[src/rtl/ocp_arb2.sv]
// Two-master to one-slave OCP arbiter: round-robin grant, one transaction in flight.
// Optional response watchdog enabled by defining ARB_TIMEOUT_EN.
`ifndef ADDR_WIDTH
 `define ADDR_WIDTH 32
`endif
`ifndef DATA_WIDTH
 `define DATA_WIDTH 32
`endif
`ifndef BEN_WIDTH
 `define BEN_WIDTH 4
`endif
`ifndef OCP_CMD_IDLE
 `define OCP_CMD_IDLE  3'b000
`endif
`ifndef OCP_CMD_WRITE
 `define OCP_CMD_WRITE 3'b001
`endif
`ifndef OCP_CMD_READ
 `define OCP_CMD_READ  3'b010
`endif

module ocp_arb2 #(
   parameter int TIMEOUT   = 255,
   parameter int CNT_WIDTH = 8
) (
   input  logic                    clk,
   input  logic                    nrst,
   input  logic [`ADDR_WIDTH-1:0]  i_M0MAddr,
   input  logic [2:0]              i_M0MCmd,
   input  logic [`DATA_WIDTH-1:0]  i_M0MData,
   input  logic [`BEN_WIDTH-1:0]   i_M0MByteEn,
   output logic                    o_M0SCmdAccept,
   output logic [`DATA_WIDTH-1:0]  o_M0SData,
   output logic [1:0]              o_M0SResp,
   input  logic [`ADDR_WIDTH-1:0]  i_M1MAddr,
   input  logic [2:0]              i_M1MCmd,
   input  logic [`DATA_WIDTH-1:0]  i_M1MData,
   input  logic [`BEN_WIDTH-1:0]   i_M1MByteEn,
   output logic                    o_M1SCmdAccept,
   output logic [`DATA_WIDTH-1:0]  o_M1SData,
   output logic [1:0]              o_M1SResp,
   output logic [`ADDR_WIDTH-1:0]  o_MAddr,
   output logic [2:0]              o_MCmd,
   output logic [`DATA_WIDTH-1:0]  o_MData,
   output logic [`BEN_WIDTH-1:0]   o_MByteEn,
   input  logic                    i_SCmdAccept,
   input  logic [`DATA_WIDTH-1:0]  i_SData,
   input  logic [1:0]              i_SResp,
   output logic [1:0]              o_dbg_state
);

   // Handshake: a master holds its command until it samples its SCmdAccept high;
   // a read then completes on the first non-NULL slave response.
   localparam logic [1:0] RESP_NULL = 2'b00;
   localparam logic [1:0] RESP_ERR  = 2'b11;

   typedef enum logic [1:0] {
      ST_IDLE = 2'd0,
      ST_CMD  = 2'd1,
      ST_RESP = 2'd2
   } state_t;

   state_t     state;
   logic       owner;
   logic       last;
   logic       req0;
   logic       req1;
   logic [2:0] own_cmd;
   logic       timeout_hit;
   logic [1:0] rsp_fwd;
   logic [`DATA_WIDTH-1:0] dat_fwd;

   assign req0    = (i_M0MCmd != `OCP_CMD_IDLE);
   assign req1    = (i_M1MCmd != `OCP_CMD_IDLE);
   assign own_cmd = owner ? i_M1MCmd : i_M0MCmd;

`ifdef ARB_TIMEOUT_EN
   logic [CNT_WIDTH-1:0] wdog;

   assign timeout_hit = (state == ST_RESP) && (wdog == CNT_WIDTH'(TIMEOUT)) &&
                        (i_SResp == RESP_NULL);

   always_ff @(posedge clk or negedge nrst) begin
      if (!nrst)
         wdog <= '0;
      else if (state != ST_RESP)
         wdog <= '0;
      else if (wdog != CNT_WIDTH'(TIMEOUT))
         wdog <= wdog + 1'b1;
   end
`else
   // No watchdog in this build; the expression folds to a constant 0.
   assign timeout_hit = (TIMEOUT < 0) || (CNT_WIDTH < 0);
`endif

   assign rsp_fwd = timeout_hit ? RESP_ERR : i_SResp;
   assign dat_fwd = timeout_hit ? '0 : i_SData;

   always_ff @(posedge clk or negedge nrst) begin
      if (!nrst) begin
         state <= ST_IDLE;
         owner <= 1'b0;
         last  <= 1'b1;
      end else begin
         case (state)
            ST_IDLE: begin
               if (req0 || req1) begin
                  owner <= (req0 && req1) ? ~last : req1;
                  state <= ST_CMD;
               end
            end
            ST_CMD: begin
               // Owner withdrew before accept: drop the grant, pointer untouched.
               if (own_cmd == `OCP_CMD_IDLE) begin
                  state <= ST_IDLE;
               end else if (i_SCmdAccept) begin
                  if (own_cmd == `OCP_CMD_READ) begin
                     state <= ST_RESP;
                  end else begin
                     state <= ST_IDLE;
                     last  <= owner;
                  end
               end
            end
            ST_RESP: begin
               if ((i_SResp != RESP_NULL) || timeout_hit) begin
                  state <= ST_IDLE;
                  last  <= owner;
               end
            end
            default: state <= ST_IDLE;
         endcase
      end
   end

   always_comb begin
      o_MCmd         = `OCP_CMD_IDLE;
      o_MAddr        = '0;
      o_MData        = '0;
      o_MByteEn      = '0;
      o_M0SCmdAccept = 1'b0;
      o_M1SCmdAccept = 1'b0;
      o_M0SResp      = RESP_NULL;
      o_M1SResp      = RESP_NULL;
      o_M0SData      = '0;
      o_M1SData      = '0;
      case (state)
         ST_CMD: begin
            o_MCmd    = own_cmd;
            o_MAddr   = owner ? i_M1MAddr   : i_M0MAddr;
            o_MData   = owner ? i_M1MData   : i_M0MData;
            o_MByteEn = owner ? i_M1MByteEn : i_M0MByteEn;
            if (owner) o_M1SCmdAccept = i_SCmdAccept;
            else       o_M0SCmdAccept = i_SCmdAccept;
         end
         ST_RESP: begin
            if (owner) begin
               o_M1SResp = rsp_fwd;
               o_M1SData = dat_fwd;
            end else begin
               o_M0SResp = rsp_fwd;
               o_M0SData = dat_fwd;
            end
         end
         default: ;
      endcase
   end

   assign o_dbg_state = state;

endmodule

[config.mk]
export PLATFORM = asap7
export DESIGN_NAME = ocp_arb2
export DESIGN_NICKNAME = d
export VERILOG_FILES = /design/src/rtl/ocp_arb2.sv
export SDC_FILE = /design/constraint.sdc
export NUM_CORES = 1
export LEC_CHECK = 0
export ABC_AREA = 1
export BUFFER_PORTS_ARGS = -buffer_cell BUFx2_ASAP7_75t_R
export CORE_MARGIN = 2
export CORE_UTILIZATION = 38
export CORNER = BC
export CTS_CLUSTER_SIZE = 30
export DETAILED_ROUTE_END_ITERATION = 10
export PLACE_DENSITY = 0.92
export RECOVER_POWER = 25
export SLEW_MARGIN = 5
export SYNTH_ARGS = -nofsm -noshare
export SYNTH_HDL_FRONTEND = slang
export SYNTH_SLANG_ARGS = --single-unit
[constraint.sdc]
# times in ps, capacitances in fF
create_clock -name clk -period 260 [get_ports clk]
set_clock_uncertainty 10 [all_clocks]
set_input_delay 52 -clock clk [delete_from_list [all_inputs] [get_ports clk]]
set_output_delay 52 -clock clk [all_outputs]
set_load 1 [all_outputs]
# After elaboration in Yosys (flattened, before gate mapping)

Cells that the tools add are included.

Bits in registers: 4
Input port bits: 179
Output and inout bits: 143
Word-level logic and storage cells: 56

Equality and inequality tests: 9
Multiplexer cells: 32
Bitwise operators: 1
Reductions and logical operators: 11

Operator list:

| operator                                                        | count |
|---|---|
| 32-bit 2-to-1 mux                                               | 8 |
| 2-bit 2-to-1 mux                                                | 9 |
| 2-bit != test, second input constant                            | 5 |
| 1-bit 2-to-1 mux                                                | 9 |
| 4-bit 2-to-1 mux                                                | 2 |
| 3-bit 2-to-1 mux                                                | 2 |
| 2-bit one-hot mux with 3 select lines                           | 1 |
| 3-bit nonzero test                                              | 2 |
| 5-bit AND reduction                                             | 1 |
| 2-bit nonzero test                                              | 2 |
| 3-bit by 2-bit == test with 1-bit output, second input constant | 1 |
| 3-bit logical NOT                                               | 1 |
| 3-bit != test, second input constant                            | 1 |
| 3-bit AND reduction                                             | 1 |
| 2-bit by 1-bit == test with 1-bit output, second input constant | 1 |
| 2-bit == test, second input constant                            | 1 |
| 2-bit logical NOT                                               | 1 |
| 1-bit one-hot mux with 2 select lines                           | 1 |
| 2-bit AND reduction                                             | 1 |
| 1-bit logical AND                                               | 1 |
| 1-bit logical OR                                                | 1 |
| 1-bit inverter                                                  | 1 |

# Logic depth before layout (Yosys ltp)

Gate-level depths: netlist of run 1.

Word-level depth: 6
Mapped depth: 8
Mapped depth without buffers: 7

# Worst setup path before layout of run 1

Ideal clock, no wire load.

Kind: reg2out
Start: reg state[1] (netlist: o_dbg_state[1])
End: out o_MAddr[23]
Data arrival time: 136.6 ps
Data required time: 198.0 ps
Setup slack: 61.4 ps
Stages on the path, launching flop included: 7
Path buffers: 2
Cells stage by stage: DFFASRHQNx1 -> INVx4 -> NOR2x2 -> BUFx12f -> BUFx6f -> OA21x2 -> OA21x2

Longest elaborated chain between the ends: 2

Ends and longest elaborated chain:

| element                                  | line | RTL |
|---|---|---|
| start: declaration                       | 63   | `state_t state;` |
| start signal: assignment                 | 101  | `state <= ST_IDLE;` |
| start signal: assignment                 | 109  | `state <= ST_CMD;` |
| start signal: assignment                 | 115  | `state <= ST_IDLE;` |
| 2-bit by 1-bit == test with 1-bit output | 147  | `case (state)` |
| 32-bit 2-to-1 mux                        | 147  |  |
| end: declaration                         | 42   | `` output logic [`ADDR_WIDTH-1:0] o_MAddr, `` |

Every way passes these cells.

# Worst setup path after layout of run 1

Start: reg state[0] (netlist: o_dbg_state[0])
End: out o_M0SData[30]

Longest elaborated chain between the ends: 2

Ends and longest elaborated chain:

| element           | line | RTL |
|---|---|---|
| 2-bit == test     | 147  |  |
| 32-bit 2-to-1 mux | 147  |  |
| end: declaration  | 33   | `` output logic [`DATA_WIDTH-1:0] o_M0SData, `` |

Every way passes these cells.

==> impl_metrics.env, run 1 <==
export IMPL_status="finished clean"
export IMPL_post_dp_hpwl_mm=1.62
export IMPL_crit_family="flip-flops"
export IMPL_max_slew_worst_pin_slew_ps=91.2
export IMPL_peakVddDrop_uv=8120
export IMPL_crit_buf_inv=3
export IMPL_crit_required_ps=198
export IMPL_ctsHoldBuffers=0
export IMPL_fillers=382
export IMPL_port_buffers=321
export IMPL_syn_area_um2=32.2
export IMPL_die_h_um=13.2
export IMPL_grt_max_degree=65
export IMPL_layout_common_cells="BUFx2 (325), OA21x2 (137), NOR2x1 (72)"
export IMPL_final_common_cell="BUFx2"
export IMPL_cp_arrival_ps=191
export IMPL_critPathKind="reg2out"
export IMPL_synth_cells=329
export IMPL_drv_cap=0
export IMPL_grt_overflow=0
export IMPL_setup_viol=0
export IMPL_total_power_mw=1.47
export IMPL_synth_warnings=1
export IMPL_yosysTopAreaCell="OA21x2"
export IMPL_synth_seq_cells=4
export IMPL_clock_tree_root_cell="BUFx2"
export IMPL_fmax_ghz=3.95
export IMPL_firstDrtPassIters=4
export IMPL_power_leakage_nw=33.4
export IMPL_clk_latency_ps=26
export IMPL_clk_pin_slew_ps=7
export IMPL_grt_pass1_wl_mm=2.56
export IMPL_min_period_ps=253
export IMPL_syn_to_final_growth_pct=73.0
export IMPL_worstSetupEndpointType="output pin"
export IMPL_clock_sinks=4
export IMPL_routabilityCongestion=0.627
export IMPL_drive_gt1_share_pct=77.7
export IMPL_synth_avg_cell_area_um2=0.0979
export IMPL_grt_pass1_vias=4326
export IMPL_drt_iter0_drc=52
export IMPL_maxSlewHeadroom_pct=71.5
export IMPL_cts_made_buffers=3
export IMPL_cts_tree="done"
export IMPL_synth_top_cell_area_share_pct=43.4
export IMPL_ant_nets=0
export IMPL_h_tree_depth=1
export IMPL_ys_seq_area_share_pct=4.71
export IMPL_critPathMaxStageDelay_ps=54
export IMPL_fin_area_um2=55.7
export IMPL_fin_tns_setup_ps=0
export IMPL_p_per_area_nw_per_um2=26500
export IMPL_routed_via_density=6.27
export IMPL_nets=819
export IMPL_start_kind="register"
export IMPL_hold_violations=0
export IMPL_fin_cells=704
export IMPL_coreArea_um2=81.3
export IMPL_critPathSlowestCell="DFFASRHQNx1"
export IMPL_final_max_slew_violation_count=0
export IMPL_vias=4411
export IMPL_hp_class="in2async"
export IMPL_rows=33
export IMPL_post_drt_wl_per_cell_um=2.53
export IMPL_die_w_um=13.2
export IMPL_dp_cells=701
export IMPL_ys_top_cells_by_area="OA21x2 (43%), NOR2x1 (20%), BUFx6f (6.3%), INVx1 (5.7%), DFFASRHQNx1 (4.7%)"
export IMPL_drc=0
export IMPL_cts_buffer_depth=2
export IMPL_io_pins=322
export IMPL_initial_core_util_pct=39.6
export IMPL_fin_hold_ws_ps=10.9
export IMPL_cp_cell_sequence="INVx3, NOR2x2, NAND2x2, BUFx6f, NOR2x1, BUFx2"
export IMPL_placed_cell_area_um2=55.5
export IMPL_diodes=0
export IMPL_dieArea_um2=174
export IMPL_grtUsageTotal_pct=11.6
export IMPL_grt_setup_unrepaired="no"
export IMPL_finalCritPeriodShare_pct=97.5
export IMPL_crit_fanout=12
export IMPL_yosysUniqueCellTypes=21
export IMPL_routed_wl_mm=1.78
==> worst reg2reg max path: cells and delay by family, from the launching register on <==
family	cells	stage delay [ps]
compound gates	2	26
buf+inv	2	49
flops	1	51
simple gates	4	54
==> routing by layer <==
layer  wire [um]  GRT usage [%]  share of wire (%)  vias up
M3           717           20.8                 40      473
M2           473           18.1                 27     2078
M4           350           10.3                 20      185
M1             -              -                  -     1675
M6             0              0                  0        0
M5           239           8.85                 13        0
M7             0              0                  0        -
==> registers in the layout, summed over array words and instances (netlist names) <==
signal and cells:
o_dbg_state 2, last 1, owner 1
==> power breakdown <==
part	internal, mW	leakage, nW	switching, mW
logic	0.800	32.8	0.598
registers	0.0368	0.453	0.0133
clock network	0.0152	0.130	0.00943
total	0.852	33.4	0.621
==> per-stage QoR <==
stage / setup WS (ps) / util [%]
after CTS: 3.25 / 68.5
after global placement: 32.9 / 68.2
after global routing: 0.739 / 68.5
after floorplan: 61.4 / -
final: 6.54 / 68.5
after detailed placement: 31.4 / 68.2
==> synthesized netlist by cell type <==
cell	number
OA21x2	137
NOR2x1	72
INVx1	42
BUFx2	14
BUFx6f	14
NAND2x2	8
NAND2x1	7
NOR2x2	7
OAI21x1	5
DFFASRHQNx1	4
AND2x2	3
AOI21x1	3
AND3x1	2
AO21x1	2
BUFx12f	2
INVx3	2
AND2x4	1
AOI22x1	1
INVx2	1
INVx4	1
TIEHIx1	1
==> cells by family (layout without fill, tap and decap cells) <==
family                 after synthesis  after routing  share of synthesized area [%]
AO/OA/AOI/OAI                      148            148                           47.3
AND/OR/NAND/NOR                    100            100                           30.1
buffers and inverters               76            382                           17.8
flip-flops                           4              4                           4.71
other                                1              4                          0.136
==> worst paths after layout <==
kind / to / slack, ps / from / cells after the start
setup / recovery: o_M0SData[30] / 7 / o_dbg_state[0] / 6
hold / removal: o_dbg_state[1] / 11 / nrst / 1
setup reg to reg: o_dbg_state[1] / 55 / owner / 8
hold reg to reg: last / 41 / last / 3
max in group asynchronous: last / 212 / nrst / 1
min in group clk: last / 41 / last / 3
==> cell type report <==
class | count | area, um2 | share of cell area [%]
clock buffers | 3 | 0.219 | 0.393
inverters | 46 | 2.14 | 3.85
multi-input cells | 248 | 24.9 | 44.6
flip-flops and latches | 4 | 1.52 | 2.72
well taps | 66 | 1.92 | 3.46
tie cells | 4 | 0.175 | 0.314
repair buffers | 333 | 24.8 | 44.6
==> repair_timing <==
| item | 4_1_cts | 5_1_grt |
|---|---|---|
| gates resized for setup | 0 | 3 |
| setup buffers | 0 | 0 |
| setup endpoints to repair | 0 | 6 |
Note: power is estimated with default switching activity, not from simulation.
==> run 2, diff against run 1 <==
Settings changed: CELL_PAD_IN_SITES_DETAIL_PLACEMENT set to 1, CELL_PAD_IN_SITES_GLOBAL_PLACEMENT set to 2, CORE_UTILIZATION 38 to 17, PLACE_DENSITY 0.92 to 0.91.
==> impl_metrics.env, run 2 (same netlist as run 1, synthesis figures left out) <==
export IMPL_io_pins=322
export IMPL_hold_violations=0
export IMPL_grtUsageTotal_pct=6.73
export IMPL_layout_common_cells="BUFx2 (319), OA21x2 (137), NOR2x1 (72)"
export IMPL_placed_cell_area_um2=56.5
export IMPL_cts_buffer_depth=2
export IMPL_min_period_ps=255
export IMPL_nets=822
export IMPL_coreArea_um2=184
export IMPL_routed_via_density=5.86
export IMPL_fin_area_um2=57.9
export IMPL_fin_tns_setup_ps=0
export IMPL_p_per_area_nw_per_um2=27000
export IMPL_drc=0
export IMPL_peakVddDrop_uv=4230
export IMPL_ant_nets=0
export IMPL_clock_sinks=4
export IMPL_post_place_ws_ps=28.7
export IMPL_clk_latency_ps=33
export IMPL_fmax_ghz=3.92
export IMPL_layout_setup_ws_ps=4.73
export IMPL_cp_cell_sequence="BUFx3, NOR2x2, BUFx12f, OA21x2, OA21x2, BUFx2"
export IMPL_final_max_slew_violation_count=0
export IMPL_post_dp_hpwl_mm=1.66
export IMPL_grt_setup_unrepaired="no"
export IMPL_vias=4341
export IMPL_setup_viol=0
export IMPL_grt_pass1_wl_mm=2.65
export IMPL_cpMostUsedCell="OA21x2"
export IMPL_max_slew_worst_pin_slew_ps=52.2
export IMPL_routabilityCongestion=0.570
export IMPL_dieArea_um2=315
export IMPL_grt_overflow=0
export IMPL_drv_cap=0
export IMPL_diodes=0
export IMPL_clock_tree_root_cell="BUFx4"
export IMPL_rows=50
export IMPL_final_common_cell="BUFx2"
export IMPL_clk_pin_slew_ps=8
export IMPL_routed_wl_mm=1.87
export IMPL_critPathMaxStageDelay_ps=50
export IMPL_firstDrtPassIters=3
export IMPL_use_m3_pct=10.9
export IMPL_gr_max_usage_layer="M2"
export IMPL_syn_to_final_growth_pct=79.8
export IMPL_critPathSlowestCell="DFFASRHQNx1"
export IMPL_hp_class="in2async"
export IMPL_status="finished clean"
export IMPL_start_kind="register"
export IMPL_rrSetupSlack_ps=75
export IMPL_r2r_cells=8
export IMPL_cts_tree="done"
export IMPL_port_buffers=321
export IMPL_h_tree_depth=1
export IMPL_crit_fanout=41
export IMPL_cp_arrival_ps=193
export IMPL_die_w_um=17.8
export IMPL_cts_made_buffers=3
export IMPL_ctsHoldBuffers=0
export IMPL_die_h_um=17.8
export IMPL_grt_pass1_vias=4226
export IMPL_fillers=1261
export IMPL_drt_iter0_drc=29
export IMPL_use_m4_pct=6.06
export IMPL_largest_register_ffs=2
export IMPL_fin_hold_ws_ps=3.45
export IMPL_maxSlewHeadroom_pct=83.7
export IMPL_drive_gt1_share_pct=78.0
export IMPL_power_leakage_nw=34.6
export IMPL_m2_usage_pct=11.3
export IMPL_worstSetupEndpointType="output pin"
export IMPL_worstReg2RegEnd="o_dbg_state[1]"
export IMPL_finalCritPeriodShare_pct=98.2
export IMPL_grt_max_degree=42
export IMPL_r2r_start="o_dbg_state[1]"
export IMPL_critPathKind="reg2out"
export IMPL_initial_core_util_pct=17.5
export IMPL_crit_required_ps=198
export IMPL_post_drt_wl_per_cell_um=2.52
run 2: through the flow:
step | cells | power (mW) | util [%]
2_1_floorplan | 332 | 1.13 | -
3_5_place_dp | 733 | 1.49 | 30.6
6_report | 741 | 1.56 | 31.4
3_3_place_gp | 733 | 1.49 | 30.6
4_1_cts | 739 | 1.57 | 31.1
5_1_grt | 741 | 1.64 | 31.4
run 2: how the worst max path moves through the flow:
stage	cells after the start	slack [ps]	startpoint	endpoint
global placement	5	26	owner	o_M1SData[3]
floorplan	6	61	o_dbg_state[1]	o_MAddr[23]
global route	6	0.2	o_dbg_state[0]	o_MAddr[29]
finish	6	5	o_dbg_state[0]	o_MAddr[29]
detailed placement	5	29	owner	o_M1SData[20]
CTS	6	0.4	o_dbg_state[1]	o_MData[1]
run 2: final cells by class:
| cell class | instances | area, um2 | share of cell area (%) |
|---|---|---|---|
| Clock buffer | 3 | 0.306 | 0.529 |
| Inverter | 46 | 2.16 | 3.73 |
| Multi-Input combinational cell | 248 | 24.9 | 43.0 |
| Sequential cell | 4 | 1.52 | 2.62 |
| Tap cell | 100 | 2.92 | 5.04 |
| Tie cell | 4 | 0.175 | 0.302 |
| Timing Repair Buffer | 336 | 25.9 | 44.7 |
run 2: report_power, final:
group	switching, mW	internal, mW
Combinational	0.615	0.865
Sequential	0.00867	0.0367
Clock	0.00983	0.0273
run 2: routing by layer:
metal | up-vias | share of wire (%) | wire [um]
M7 | - | 0 | 0
M6 | 0 | 0 | 0
M5 | 0 | 16 | 292
M4 | 212 | 17 | 318
M3 | 412 | 37 | 687
M2 | 2036 | 31 | 570
M1 | 1681 | - | -
run 2: what timing repair did:
item                                    CTS  global route
pin swaps                                 0             1
endpoints found under the setup margin   54            89
resized for setup                         2             8
cloned                                    1             0
setup buffers                             2             2
run 2: worst max-delay path, delay by kind of cell, from the launching register on:
kind | cells | cell delay [ps]
flops | 1 | 50
compound gates | 2 | 35
buf+inv | 3 | 54
simple gates | 1 | 12
